--- config.mk ---
export PLATFORM = ihp-sg13g2
export DESIGN_NAME = multicycle_controller
export DESIGN_NICKNAME = d
export VERILOG_FILES = /design/src/rtl/multicycle_controller.sv
export SDC_FILE = /design/constraint.sdc
export NUM_CORES = 1
export LEC_CHECK = 0
export ABC_CLOCK_PERIOD_IN_PS = 1200
export BUFFER_PORTS_ARGS = -buffer_cell sg13g2_buf_1
export CORE_MARGIN = 24
export CORE_UTILIZATION = 26
export CTS_CLUSTER_SIZE = 4
export DETAILED_ROUTE_END_ITERATION = 10
export PLACE_DENSITY_LB_ADDON = 0.05
export SLEW_MARGIN = 20
export SYNTH_ARGS = -nofsm -noshare
export SYNTH_HDL_FRONTEND = slang
export SYNTH_SLANG_ARGS = --single-unit
--- constraint.sdc ---
create_clock -name clk -period 1.2 [get_ports clk]
set_input_delay 0.24 -clock clk [delete_from_list [all_inputs] [get_ports clk]]
set_output_delay 0.24 -clock clk [all_outputs]
set_load 0.005 [all_outputs]
--- src/rtl/multicycle_controller.sv ---
// Control FSM for the shared single-ALU RV32I datapath: sequences FETCH/DECODE/EXEC/MEM/WB,
// runs the imem/dmem req/ready handshakes and drives the per-cycle enables and mux selects.
module multicycle_controller #(
  parameter int TIMEOUT = 255,
  parameter int TO_W    = 8
) (
  input  logic        clk,
  input  logic        rst_n,
  input  logic [31:0] instr,
  input  logic        branch_taken,
  output logic        imem_req,
  input  logic        imem_ready,
  output logic        dmem_req,
  output logic        dmem_we,
  input  logic        dmem_ready,
  output logic        ir_we,
  output logic        pc_we,
  output logic [1:0]  pc_sel,
  output logic        reg_we,
  output logic [1:0]  wb_sel,
  output logic        alu_src,
  output logic [1:0]  alu_op,
  output logic        illegal,
  output logic        fault,
  output logic [2:0]  state
);

  typedef enum logic [2:0] {
    S_IDLE   = 3'd0,
    S_FETCH  = 3'd1,
    S_DECODE = 3'd2,
    S_EXEC   = 3'd3,
    S_MEM    = 3'd4,
    S_WB     = 3'd5,
    S_TRAP   = 3'd6,
    S_FAULT  = 3'd7
  } state_t;

  localparam logic [6:0] OPCODE_LUI    = 7'b0110111;
  localparam logic [6:0] OPCODE_AUIPC  = 7'b0010111;
  localparam logic [6:0] OPCODE_JAL    = 7'b1101111;
  localparam logic [6:0] OPCODE_JALR   = 7'b1100111;
  localparam logic [6:0] OPCODE_BRANCH = 7'b1100011;
  localparam logic [6:0] OPCODE_LOAD   = 7'b0000011;
  localparam logic [6:0] OPCODE_STORE  = 7'b0100011;
  localparam logic [6:0] OPCODE_OPIMM  = 7'b0010011;
  localparam logic [6:0] OPCODE_OP     = 7'b0110011;

  // Last wait cycle index: a ready seen here still wins over the timeout.
  localparam logic [TO_W-1:0] TO_LAST = TO_W'(TIMEOUT - 1);

  state_t          cur;
  logic [TO_W-1:0] cnt;

  logic [6:0] opcode;
  logic       is_r, is_i, is_b, is_load, is_store, is_jal, is_jalr, is_lui, is_auipc, legal;
  logic       rd_zero;
  logic       unused_bits;

  assign opcode      = instr[6:0];
  assign rd_zero     = (instr[11:7] == 5'd0);
  assign unused_bits = ^instr[31:12];
  assign state       = cur;

  always_comb begin
    is_r     = (opcode == OPCODE_OP);
    is_i     = (opcode == OPCODE_OPIMM);
    is_b     = (opcode == OPCODE_BRANCH);
    is_load  = (opcode == OPCODE_LOAD);
    is_store = (opcode == OPCODE_STORE);
    is_jal   = (opcode == OPCODE_JAL);
    is_jalr  = (opcode == OPCODE_JALR);
    is_lui   = (opcode == OPCODE_LUI);
    is_auipc = (opcode == OPCODE_AUIPC);
    legal    = is_r | is_i | is_b | is_load | is_store | is_jal | is_jalr | is_lui | is_auipc;
  end

  // Sequencing and wait-cycle counter; the counter restarts on every entry to FETCH or MEM.
  always_ff @(posedge clk or negedge rst_n) begin
    if (!rst_n) begin
      cur <= S_IDLE;
      cnt <= '0;
    end else begin
      case (cur)
        S_IDLE: begin
          cur <= S_FETCH;
          cnt <= '0;
        end
        S_FETCH: begin
          if (imem_ready)          cur <= S_DECODE;
          else if (cnt == TO_LAST) cur <= S_FAULT;
          else                     cnt <= cnt + 1'b1;
        end
        S_DECODE: cur <= legal ? S_EXEC : S_TRAP;
        S_EXEC: begin
          if (is_b) begin
            cur <= S_FETCH;
            cnt <= '0;
          end else if (is_load || is_store) begin
            cur <= S_MEM;
            cnt <= '0;
          end else begin
            cur <= S_WB;
          end
        end
        S_MEM: begin
          if (dmem_ready) begin
            if (is_store) begin
              cur <= S_FETCH;
              cnt <= '0;
            end else begin
              cur <= S_WB;
            end
          end else if (cnt == TO_LAST) begin
            cur <= S_FAULT;
          end else begin
            cnt <= cnt + 1'b1;
          end
        end
        S_WB: begin
          cur <= S_FETCH;
          cnt <= '0;
        end
        S_TRAP:  cur <= S_TRAP;
        S_FAULT: cur <= S_FAULT;
      endcase
    end
  end

  // Outputs decode straight from the state so an async reset drops requests immediately.
  always_comb begin
    imem_req = 1'b0;
    dmem_req = 1'b0;
    dmem_we  = 1'b0;
    ir_we    = 1'b0;
    pc_we    = 1'b0;
    pc_sel   = 2'b00;
    reg_we   = 1'b0;
    wb_sel   = 2'b00;
    alu_src  = 1'b0;
    alu_op   = 2'b01;
    illegal  = 1'b0;
    fault    = 1'b0;
    case (cur)
      S_FETCH: begin
        imem_req = 1'b1;
        ir_we    = imem_ready;
      end
      S_EXEC: begin
        alu_src = !(is_r || is_b);
        if (is_r)      alu_op = 2'b00;
        else if (is_i) alu_op = 2'b10;
        else if (is_b) alu_op = 2'b11;
        if (is_b) begin
          pc_we  = 1'b1;
          pc_sel = branch_taken ? 2'b01 : 2'b00;
        end
      end
      S_MEM: begin
        dmem_req = 1'b1;
        dmem_we  = is_store;
        pc_we    = is_store && dmem_ready;
      end
      S_WB: begin
        reg_we = !rd_zero;
        if (is_load)                wb_sel = 2'b01;
        else if (is_jal || is_jalr) wb_sel = 2'b10;
        pc_we = 1'b1;
        if (is_jal)       pc_sel = 2'b01;
        else if (is_jalr) pc_sel = 2'b10;
      end
      S_TRAP:  illegal = 1'b1;
      S_FAULT: fault   = 1'b1;
      default: ;
    endcase
  end

endmodule

==> Word-level counts from Yosys, hierarchy flattened <==
Cells that the tools add are included.
{ "word_totals": {"ff_bits": 11, "in_bits": 37, "output_inout_bits": 18, "wordCells": 79} }
{ "op_classes": {"add_sub_neg": 1, "n_eq_ne": 20, "mux": 37, "bitwise_logic": 8, "n_reduce_logical": 11} }
{ "ops": {"columns": ["operator", "n"], "rows": [
  ["$mux W8", 6],
  ["$pmux W8 S4", 1],
  ["$eq A7 B6 Y1 const B", 3],
  ["$eq A7 B7 Y1 const B", 3],
  ["$pmux W3 S7", 1],
  ["$mux W2", 9],
  ["$mux W3", 6],
  ["$eq A7 B5 Y1 const B", 2],
  ["$eq A3 B3 Y1 const B", 4],
  ["$mux W1", 12],
  ["$add A8 B1 Y8 const B", 1],
  ["$eq A8 B8 Y1 const B", 1],
  ["$or A1 B1 Y1", 8],
  ["$eq A7 B2 Y1 const B", 1],
  ["$eq A3 B2 Y1 const B", 2],
  ["$ne A3 B3 Y1 const B", 2],
  ["$logic_not A5 Y1", 1],
  ["$pmux W2 S2", 1],
  ["$reduce_and A4 Y1", 1],
  ["$reduce_bool A4 Y1", 1],
  ["$eq A3 B1 Y1 const B", 1],
  ["$logic_not A3 Y1", 1],
  ["$logic_or A1 B1 Y1", 3],
  ["$pmux W1 S3", 1],
  ["4 further kinds", 5]
]} }

==> Longest topological paths before layout <==
Gate-level depths: netlist (run 1).
{ "logic_depth": {"word_depth": 11, "ltp_mapped": 5, "depth_no_buf": 5} }

==> Worst setup path after synthesis (run 1) <==
No wires, ideal clock.
{ "synth_timing": {"path_type": "input -> output", "start": "input instr[6]", "end": "output pc_we", "arrival_time_ns": 0.840, "t_required_ns": 0.960, "slack_ns": 0.120, "path_stages": 5, "path_buffers": 1, "path_cell_list": "buf_1 -> or4_2 -> nor2_1 -> nand2_1 -> nand3_1"} }
{ "synth_via": {"elab_chain_len": 3, "elab_cells_between_ends": 5, "cone_classes": "2 x eq/ne; 2 x mux; 1 x reduce/logical"} }
{ "synth_lines": {"columns": ["item", "line", "text"], "rows": [
  ["start: declaration", "9", "input logic [31:0] instr,"],
  ["$eq A7 B7 Y1 / $eq A7 B6 Y1 (equally long branches)", "68, 70", null],
  ["$mux W1 / $logic_and A1 B1 Y1 (equally long branches)", "154, 162", null],
  ["$pmux W1 S3 *", "144", "case (cur)"],
  ["end: declaration", "17", "output logic pc_we,"]
]} }
Every way passes the cells marked *; elsewhere a longest branch is shown, timed or not.

==> Worst setup path in the final report (run 1) <==
{ "layout_timing": {"start": "register cur[2] (netlist: state[2])", "end": "output alu_op[1]"} }
{ "layout_via": {"elab_chain_len": 2} }
{ "layout_lines": {"columns": ["item", "line", "text"], "rows": [
  ["start: declaration", "52", "state_t cur;"],
  ["start signal: assignment", "94", "S_DECODE: cur <= legal ? S_EXEC : S_TRAP;"],
  ["$eq A3 B2 Y1", "144", null],
  ["$mux W2", "144", null],
  ["end: declaration", "22", "output logic [1:0] alu_op,"]
]} }
No other way between the ends.

==> flow_summary_export.csv, run 1 <==
group,metric,value,unit
run_status,status,"finished, violations left",
run_status,violations,"negative setup slack",
layout,final_nets,246,
synthesis,seq_area_frac_synth,0.333,
routing,drt_pass1_iterations,4,
critical_path,r2r-start,"state[2]",
worst_hold_path,hp-class,"input port to async pin",
clock_network,clkTransAtPathRegs,0.05,ns
run,maxCapViolCount,0,
critical_path,critPathArrivalTime,0.96,ns
timing,hold_violations,0,
timing,setup_slack,-0.00375,ns
routing,ant_nets,0,
synthesis,avgSynthCellArea,12.6,sq um
critical_path,path_common_cell,"buf_1",
synthesis,synth_top_area_frac,0.333,
critical_path,critPathLaunchType,"flop",
routing,wire_per_inst,22.4,um
layout,final_layout_size_suffix_gt1_frac,0.212,
floorplanning,start_util,0.272,
floorplanning,die_w,127,um
power_and_ir_drop,vdd_drop_max,3800,uV
placed_design,dp.cells,192,
placed_design,pre_cts_slack,-0.0310,ns
synthesis,yosysUniqueCellTypes,29,
clock_network,cts_made_buffers,3,
clock_network,postCtsHoldBufs,0,
power_and_ir_drop,leakagePower,0.228,uW
clock_network,cts.htree.levels,1,
floorplanning,dieArea,16100,sq um
power_and_ir_drop,clkPwrFrac,0.107,
placed_design,io_buffer_count,34,
routing,via_count,1127,
timing,tns,-0.00375,ns
critical_path,r2r_end,"cnt[7]",
floorplanning,row_count,20,
timing,worst_clock_skew,0.00437,ns
clock_network,clk_latency,0.17,ns
routing,viasPerCell,5.42,
timing,final_max_slew_viol_count,0,
clock_network,cts_buffer_depth,2,
timing,period_share,1.00,
grt,overflow,0,
clock_network,clock-root-buffer,"buf_4",
synthesis,synth_warnings,1,
timing,max_freq,0.831,GHz
routing,drt_iter0_drc,49,
timing,rsz0062_at_grt,"yes",
power_and_ir_drop,p_per_area,729,nW/um^2
placed_design,place_hpwl,3.81,mm
power_and_ir_drop,intPower,1080,uW
critical_path,worstSetupPathType,"flop to output pin",
synthesis,synth_seq_cells,11,
routing,drc,0,
timing,drv_fanout,0,
clock_network,cts_sinks,11,
power_and_ir_drop,p_seq_frac,0.408,
critical_path,reg2reg_depth,7,
layout,antenna_cells,0,
power_and_ir_drop,p_sw,601,uW
floorplanning,die_h,127,um
floorplanning,io-pin-count,55,
floorplanning,nWellTaps,0,
grt,grt_pass1_vias,1190,
critical_path,crit_chain,"buf_1, nor2b_2, buf_1, nand4_1, o21ai_1, buf_1",
synthesis,netlist_top_cells_area,"dfrbpq_1 33%, a21oi_1 6.2%, nand3_1 6.2%, nand2_1 5.8%, inv_1 5.4%",
synthesis,syn_inst,128,
critical_path,path_max_fanout,5,
critical_path,cpMaxStageDelayCell,"dfrbpq_2",
placed_design,gp_congestion,0.496,
critical_path,r2r_slack,0.07,ns
synthesis,syn-cell-area,1620,sq um
critical_path,cp-end-kind,"output pin",
timing,relSlewSlack,0.917,
grt,track_usage,0.0407,
timing,setup_violations,1,
critical_path,cp.required,0.96,ns
timing,tightest_slew,0.209,ns
power_and_ir_drop,switching_share,0.357,
clock_network,cts_tree,"built",
grt,grt_pass1_wl,7.32,mm
critical_path,critPathMaxStageDelay,0.20,ns
grt,antenna_found_initial,0,
grt,grt_max_degree,9,
timing,finalCriticalPeriod,1.20,ns
layout,instances_no_fill,208,
routing,drt_wl_total,4.67,mm
synthesis,yosysTopAreaCell,"dfrbpq_1",
floorplanning,design.core.area,5950,sq um
layout,area_growth,42.6,%
synthesis,syn-num-nets,165,
power_and_ir_drop,comb_power_share,0.484,
[critical path, delay by kind of cell, from the launching register on]
| family | cells | cell delay (ns) |
|---|---|---|
| flops | 1 | 0.20 |
| buf+inv | 3 | 0.27 |
| compound gates | 1 | 0.12 |
| simple gates | 2 | 0.22 |
[cell usage in the layout, fill, tap and decap left out, types with 4 or more instances in the layout]
| cell type | count |
|---|---|
| dfrbpq_1 | 9 |
| and2_1 | 4 |
| buf_1 | 61 |
| o21ai_1 | 7 |
| nand3_1 | 11 |
| nand2_1 | 12 |
| a21oi_1 | 10 |
| nand4_1 | 6 |
| buf_2 | 17 |
| a21oi_2 | 4 |
| nand2b_2 | 4 |
| a22oi_1 | 6 |
| inv_1 | 17 |
[final cells by class]
class | instances | area (sq um)
clock buffer | 3 | 43.5
clock inverter | 1 | 5.44
inverter | 16 | 87.1
sequential | 11 | 543
timing repair buffer | 78 | 597
fill | 430 | 3640
multi-input combinational | 99 | 1030
[routing by layer]
layer / share of wire / global-route usage / routed length [um] / up-vias
Metal1: - / - / - / 620
Metal2: 0.54 / 0.0938 / 2520 / 497
Metal3: 0.45 / 0.0712 / 2110 / 10
Metal4: 0.0077 / 0 / 36 / 0
Metal5: 0 / 0 / 0 / -
[power groups by stage]
| stage | sequential, uW | combinational [uW] | clock, uW |
|---|---|---|---|
| after global placement | 695 | 693 | 0 |
| final | 686 | 815 | 181 |
| after floorplan | 704 | 381 | 0 |
| after CTS | 688 | 743 | 186 |
| after detailed placement | 694 | 695 | 0 |
| after global routing | 696 | 922 | 203 |
[per-stage QoR]
| step | power, uW | hold WS, ns | utilization | cell area [sq um] |
|---|---|---|---|---|
| 3_5_place_dp | 1390 | 0.308 | 0.352 | 2090 |
| 4_1_cts | 1620 | 0.300 | 0.370 | 2200 |
| 5_1_grt | 1820 | 0.305 | 0.388 | 2310 |
| 2_1_floorplan | 1080 | 0.288 | - | 1620 |
| 3_3_place_gp | 1390 | 0.306 | 0.352 | 2090 |
| 6_report | 1680 | 0.295 | 0.388 | 2310 |
[cells by family (layout without fill, tap and decap cells)]
| family | Yosys count | in the layout | synth area share |
|---|---|---|---|
| buf+inv | 18 | 98 | 0.0639 |
| flops | 11 | 11 | 0.333 |
| simple gates | 68 | 68 | 0.400 |
| compound gates | 30 | 30 | 0.194 |
| xor+xnor | 1 | 1 | 0.00897 |
[Yosys cell counts]
cell type,n
nor4_1,3
a21o_1,1
nand4_1,6
nand3_1,11
or4_2,1
and3_1,1
nor3_1,5
nor2_2,1
xnor2_1,1
a22oi_1,6
a21oi_2,3
nor2_1,5
nand2_2,1
nor4_2,1
and2_1,4
nand2b_2,2
nand2_1,13
a21oi_1,11
o21ai_1,7
a221oi_1,2
or2_2,1
nor2b_1,4
inv_1,16
dfrbpq_1,11
nor2b_2,2
or2_1,2
buf_1,1
buf_2,1
nand2b_1,5
[what timing repair did]
action                                 CTS  global route
setup endpoints to repair                8             9
gates resized for setup                  8            15
pin swaps                                6             5
setup buffers                            5             7
endpoints found under the hold margin    0             0
[state kept, by name (all words and copies together) (netlist names)]
register and count:
state 3, cnt 8
[how the worst max path moves through the flow]
stage	startpoint	endpoint	depth (start not counted)
6_report	state[2]	alu_op[1]	6
5_1_grt	state[2]	alu_op[1]	6
4_1_cts	state[2]	pc_sel[0]	6
2_1_floorplan	instr[6]	pc_we	5
3_5_place_dp	instr[3]	cnt[6]	7
3_3_place_gp	instr[5]	pc_sel[0]	8
Power figures use the tool's default switching activity.
==> inputs of run 2 (changes only) <==
Settings changed: CORE_AREA set to 24 24 87 90, CORE_MARGIN 24 to unset, CORE_UTILIZATION 26 to unset, DIE_AREA set to 0 0 111 114.
==> run 2 against run 1 <==
- the flow still finishes with violations (negative setup slack)
- critical endpoint unchanged
- routed wire length up 1.2%
- non-clock buffer count up 13
- first-iteration DRC count increased by 67%
==> flow_summary_export.csv, run 2 (synthesis gave the netlist of run 1 again) <==
group,metric,value,unit
run_status,status,"finished, violations left",
run_status,violations,"negative setup slack",
timing,tightest_slew,0.200,ns
timing,period_share,1.07,
critical_path,worstSetupPathType,"flop to output pin",
layout,largest_reg_flops,8,
timing,setup_violations,5,
layout,layout_common_cells,"68 x buf_1, 22 x buf_2, 17 x inv_1, 12 x nand2_1, 11 x nand3_1",
grt,grt_max_degree,9,
grt,grt_pass1_wl,7.39,mm
clock_network,cts_made_buffers,3,
timing,tns,-0.253,ns
layout,final_nets,259,
critical_path,crit_chain,"buf_1, nor2b_2, nand4_1, buf_1, o21ai_1, buf_2",
timing,max_freq,0.779,GHz
timing,finalCriticalPeriod,1.28,ns
worst_hold_path,hp-class,"input port to async pin",
power_and_ir_drop,p_seq_frac,0.388,
routing,metal4WireLength,207,um
critical_path,path_common_cell,"buf_1",
timing,final_max_slew_viol_count,0,
clock_network,cts.htree.levels,1,
power_and_ir_drop,vdd_drop_max,6340,uV
clock_network,cts_buffer_depth,2,
clock_network,cts_sinks,11,
routing,wire_per_inst,21.4,um
power_and_ir_drop,p_per_area,729,nW/um^2
run,maxCapViolCount,0,
routing,drt_wl_total,4.72,mm
power_and_ir_drop,clkPwrFrac,0.074,
timing,worst_clock_skew,0.00284,ns
timing,setup_slack,-0.0841,ns
grt,antenna_found_initial,0,
critical_path,critPathMaxStageDelay,0.22,ns
placed_design,placed_area,2020,sq um
routing,viasPerCell,5.46,
layout,final_common_cell,"buf_1",
layout,largest_register,"cnt",
layout,utilization,0.642,
timing,whs,0.328,ns
routing,drc,0,
routing,via_count,1206,
routing,ant_nets,0,
floorplanning,design.core.area,3800,sq um
critical_path,cpMaxStageDelayCell,"dfrbpq_2",
layout,design_area,2440,sq um
power_and_ir_drop,switching_share,0.356,
grt,overflow,0,
clock_network,clock-root-buffer,"buf_2",
floorplanning,die_w,111,um
critical_path,critPathLaunchType,"flop",
placed_design,gp_congestion,0.524,
grt,track_usage,0.0518,
layout,area_growth,50.8,%
timing,rsz0062_at_grt,"yes",
layout,final_layout_size_suffix_gt1_frac,0.208,
floorplanning,start_util,0.426,
timing,hold_violations,0,
routing,drt_pass1_iterations,4,
floorplanning,row_count,16,
routing,wl_metal3,1.94,mm
critical_path,cp-startpoint,"state[0]",
placed_design,place_hpwl,3.35,mm
floorplanning,die_h,114,um
routing,drt_iter0_drc,82,
critical_path,critPathArrivalTime,1.04,ns
floorplanning,io-pin-count,55,
layout,antenna_cells,0,
power_and_ir_drop,leakagePower,0.0975,uW
timing,drv_fanout,0,
timing,relSlewSlack,0.920,
critical_path,path_max_fanout,4,
power_and_ir_drop,intPower,1150,uW
critical_path,cp.required,0.96,ns
critical_path,r2r-start,"state[0]",
clock_network,clkTransAtPathRegs,0.07,ns
power_and_ir_drop,p_sw,633,uW
floorplanning,nWellTaps,0,
power_and_ir_drop,comb_power_share,0.537,
placed_design,io_buffer_count,34,
grt,grt_pass1_vias,1205,
clock_network,clk_latency,0.17,ns
clock_network,cts_tree,"built",
floorplanning,dieArea,12700,sq um
critical_path,cp-end-kind,"output pin",
routing,wl_metal2,2.58,mm
[run 2: cell count changes in the layout (fill, tap and decap cells not counted), moves of 2 or more]
| cell | before | now |
|---|---|---|
| buf_1 | 61 | 68 |
| buf_4 | 3 | 1 |
| buf_2 | 17 | 22 |
| buf_8 | 0 | 2 |
[run 2: worst paths after layout]
path                             endpoint  slack, ns  cells past startpoint
worst min-delay path             state[2]       0.33                      1
worst max register to register     cnt[3]       0.04                      8
max in group asynchronous        state[1]       0.60                      2
min in group clk                   cnt[5]       0.33                      2
worst min register to register     cnt[5]       0.33                      2
worst max-delay path            alu_op[1]      -0.08                      6
[run 2: worst max-delay path: cells and delay by family (launching register included)]
| family | cells | cell delay, ns |
|---|---|---|
| AND/OR/NAND/NOR | 2 | 0.31 |
| buffers and inverters | 3 | 0.31 |
| AO/OA/AOI/OAI | 1 | 0.04 |
| flip-flops | 1 | 0.22 |
[run 2: what timing repair did]
action | CTS | global route
gates resized for setup | 14 | 20
endpoints found under the setup margin | 7 | 21
setup buffers | 21 | 16
pin swaps | 10 | 7
hold buffers | 0 | 0
hold endpoints to repair | 0 | 0
[run 2: per-layer routing]
metal / track usage / share of wire
Metal2: 0.135 / 0.55
Metal3: 0.0770 / 0.41
Metal4: 0.00347 / 0.044
Metal5: 0 / 0
[run 2: layout make-up]
cell class                      instances  area (sq um)
Fill cell                             214          1360
Multi-Input combinational cell         99          1010
Timing Repair Buffer                   91           773
Sequential cell                        11           543
Inverter                               16          87.1
Clock buffer                            3          27.2
Clock inverter                          1          5.44
[run 2: power by group through the flow]
stage	logic, uW	clock network [uW]	registers (uW)
2_1_floorplan	381	0	704
3_3_place_gp	633	0	694
3_5_place_dp	640	0	697
4_1_cts	771	136	697
5_1_grt	1060	151	699
6_report	956	132	691
[run 2: stage by stage]
stage,std cells,total power (uW),worst slack [ns]
floorplan,128,1080,0.120
finish,221,1780,-0.0841
CTS,207,1600,-0.0161
global placement,183,1330,-0.0232
detailed placement,183,1340,-0.0366
global route,221,1910,-0.178
==> inputs of run 3 (changes only) <==
Settings changed: ABC_AREA set to 1, CORE_AREA 24 24 87 90 to unset, CORE_MARGIN set to 24, CORE_UTILIZATION set to 49, DIE_AREA 0 0 111 114 to unset.
==> run 3 against run 2 <==
- the flow now finishes without violations
- routed wire length is 4.3% lower
- combinational power is 9.0% lower
- critical path depth is 1 lower
- largest power group unchanged
- fmax is 8.0% higher
- non-clock buffer count is 32 lower
- sequential power hardly changed
- clock-buffer cell count stayed put
- cell count is 2.7% higher
- sequential share of layout area is 0.92 points higher
- clock power is 3% lower
- final area is 3.6% lower
==> flow_summary_export.csv, run 3 <==
group,metric,value,unit
timing,drv_fanout,0,
floorplanning,design.core.area,3510,sq um
clock_network,cts_made_buffers,3,
critical_path,cpMaxStageDelayCell,"dfrbpq_2",
layout,register_area,544,sq um
clock_network,clk_latency,0.17,ns
timing,rsz0062_at_grt,"yes",
layout,layout_common_cells,"50 x buf_1, 44 x nand2_1, 20 x nand3_1, 16 x nor2_1",
critical_path,cp-end-kind,"output pin",
clock_network,postCtsHoldBufs,0,
critical_path,critPathLaunchType,"flop",
synthesis,synthSimpleGateAreaFrac,0.513,
grt,grt_pass1_wl,7.11,mm
critical_path,cp_top_family,"buffers and inverters",
routing,drt_iter0_drc,80,
placed_design,pre_cts_slack,-0.0318,ns
floorplanning,nWellTaps,0,
synthesis,syn-num-nets,203,
placed_design,io_buffer_count,34,
routing,drt_wl_total,4.52,mm
power_and_ir_drop,leakagePower,0.0792,uW
clock_network,cts_buffer_depth,2,
timing,period_share,0.991,
synthesis,muxShareOfSynthArea,0,
grt,grt_max_degree,9,
layout,final_nets,265,
critical_path,reg2reg_depth,8,
timing,relSlewSlack,0.910,
routing,wire_per_inst,19.9,um
layout,utilization,0.670,
clock_network,cts.htree.levels,1,
layout,largest_reg_flops,8,
critical_path,critPathMaxStageDelay,0.22,ns
clock_network,clock-root-buffer,"buf_2",
power_and_ir_drop,intPower,1020,uW
critical_path,cp.required,0.96,ns
synthesis,synth_comb_area_leader,"simple AND/OR/NAND/NOR gates",
synthesis,syn_inst,166,
power_and_ir_drop,p_seq_frac,0.410,
synthesis,avgSynthCellArea,11.4,sq um
power_and_ir_drop,comb_power_share,0.514,
critical_path,crit_buf_inv,3,
timing,setup_slack,0.0108,ns
synthesis,seq_area_frac_synth,0.286,
critical_path,r2r_slack,0.07,ns
clock_network,clkTransAtPathRegs,0.07,ns
layout,final_common_cell,"buf_1",
routing,drt_pass1_iterations,4,
floorplanning,die_w,110,um
critical_path,r2r_end,"cnt[3]",
synthesis,synth_warnings,1,
critical_path,worstSetupPathType,"flop to output pin",
synthesis,yosysUniqueCellTypes,22,
power_and_ir_drop,p_sw,675,uW
synthesis,synth_top_area_frac,0.286,
layout,multiInputGateArea,1190,sq um
power_and_ir_drop,switching_share,0.399,
synthesis,yosysMostFrequentCell,"nand2_1",
timing,setup_violations,0,
timing,finalCriticalPeriod,1.19,ns
grt,overflow,0,
placed_design,gp_congestion,0.558,
layout,largest_register,"cnt",
floorplanning,io-pin-count,55,
synthesis,yosys.area_share.xor_xnor,0.0231,
run_status,status,"complete, no violations",
routing,via_count,1266,
power_and_ir_drop,clkPwrFrac,0.076,
critical_path,r2r-start,"state[2]",
run,maxCapViolCount,0,
layout,area_growth,24.6,%
synthesis,ys.flop_type,"dfrbpq_1",
routing,viasPerCell,5.58,
synthesis,yosysTopAreaCell,"dfrbpq_1",
floorplanning,die_h,110,um
synthesis,syn-cell-area,1890,sq um
timing,tightest_slew,0.225,ns
power_and_ir_drop,vdd_drop_max,4630,uV
synthesis,netlist_top_cells_area,"dfrbpq_1 29%, nand2_1 18%, nand3_1 9.6%, nor2_1 6.9%, nand2_2 4.6%",
critical_path,path_max_fanout,6,
timing,final_max_slew_viol_count,0,
timing,hold_violations,0,
timing,max_freq,0.841,GHz
routing,ant_nets,0,
worst_hold_path,hp-class,"input port to async pin",
routing,drc,0,
clock_network,cts_tree,"built",
grt,grt_pass1_vias,1205,
timing,tns,0,ns
synthesis,synth_common_cells,"47 x nand2_1, 20 x nand3_1, 18 x nor2_1, 14 x inv_1, 11 x dfrbpq_1",
synthesis,synth_seq_cells,11,
layout,final_layout_size_suffix_gt1_frac,0.207,
clock_network,cts_sinks,11,
grt,antenna_found_initial,0,
floorplanning,dieArea,12100,sq um
floorplanning,row_count,15,
floorplanning,start_util,0.537,
critical_path,critPathArrivalTime,0.95,ns
grt,track_usage,0.0510,
layout,n_fill_cell,215,
layout,antenna_cells,0,
placed_design,place_hpwl,3.61,mm
power_and_ir_drop,p_per_area,719,nW/um^2
critical_path,crit_chain,"buf_1, nor3_1, inv_2, nor3_1, buf_1",
timing,worst_clock_skew,0.0124,ns
synthesis,synth_compound_area_frac,0.0798,
## run 3: how the worst max path moves through the flow
stage	start	endpoint	slack [ns]	depth (start not counted)
6_report	state[1]	wb_sel[0]	0.01	5
4_1_cts	state[0]	pc_we	0.0001	7
3_5_place_dp	instr[3]	alu_op[1]	-0.03	7
3_3_place_gp	instr[3]	cnt[5]	0.03	9
5_1_grt	state[1]	pc_sel[1]	-0.07	5
2_1_floorplan	instr[0]	alu_op[1]	0.22	6
## run 3: layout make-up
class,instances,area share
Clock buffer,3,0.0116
Clock inverter,1,0.00231
Multi-Input combinational cell,134,0.505
Inverter,19,0.0586
Timing Repair Buffer,59,0.191
Sequential cell,11,0.231
## run 3: cell families (layout without fill, tap and decap cells)
| kind of cell | after synthesis | after routing |
|---|---|---|
| and+or+nand+nor | 115 | 115 |
| buffers and inverters | 21 | 82 |
| AOI/OAI and AO/OA | 16 | 16 |
| DFF | 11 | 11 |
| xor gates and xnor gates | 3 | 3 |
## run 3: through the flow
step / cells / power [uW] / instance area (sq um) / hold slack (ns)
4_1_cts: 215 / 1610 / 2230 / 0.291
3_3_place_gp: 208 / 1420 / 2150 / 0.293
2_1_floorplan: 166 / 1260 / 1890 / 0.275
6_report: 227 / 1690 / 2350 / 0.290
5_1_grt: 227 / 1840 / 2350 / 0.287
3_5_place_dp: 208 / 1440 / 2150 / 0.294
## run 3: power by group through the flow
stage | clock, uW | sequential (uW) | combinational [uW]
2_1_floorplan | 0 | 678 | 578
3_3_place_gp | 0 | 694 | 728
3_5_place_dp | 0 | 696 | 748
4_1_cts | 133 | 701 | 776
5_1_grt | 149 | 700 | 991
6_report | 128 | 694 | 870
## run 3: per-layer routing
metal	share of wire	wire length [um]	GRT usage	up-vias
Metal5	0	0	0	-
Metal4	0.047	213	0.000770	0
Metal3	0.43	1920	0.0798	51
Metal2	0.53	2380	0.129	553
Metal1	-	-	-	662
## run 3: what timing repair did
action | 4_1_cts | 5_1_grt
endpoints found under the setup margin | 7 | 15
resized for setup | 9 | 12
setup buffers | 3 | 13
pin swaps | 1 | 6
gates cloned | 0 | 0
hold endpoints to repair | 0 | 0
## run 3: worst reg2reg max path, stage delays in order (launching register included)
cell	delay, ns
dfrbpq_2	0.25
nor3_2	0.14
buf_2	0.13
buf_1	0.11
nand3_1	0.09
nand3_1	0.06
buf_4	0.12
nand2_1	0.07
nand2_1	0.05
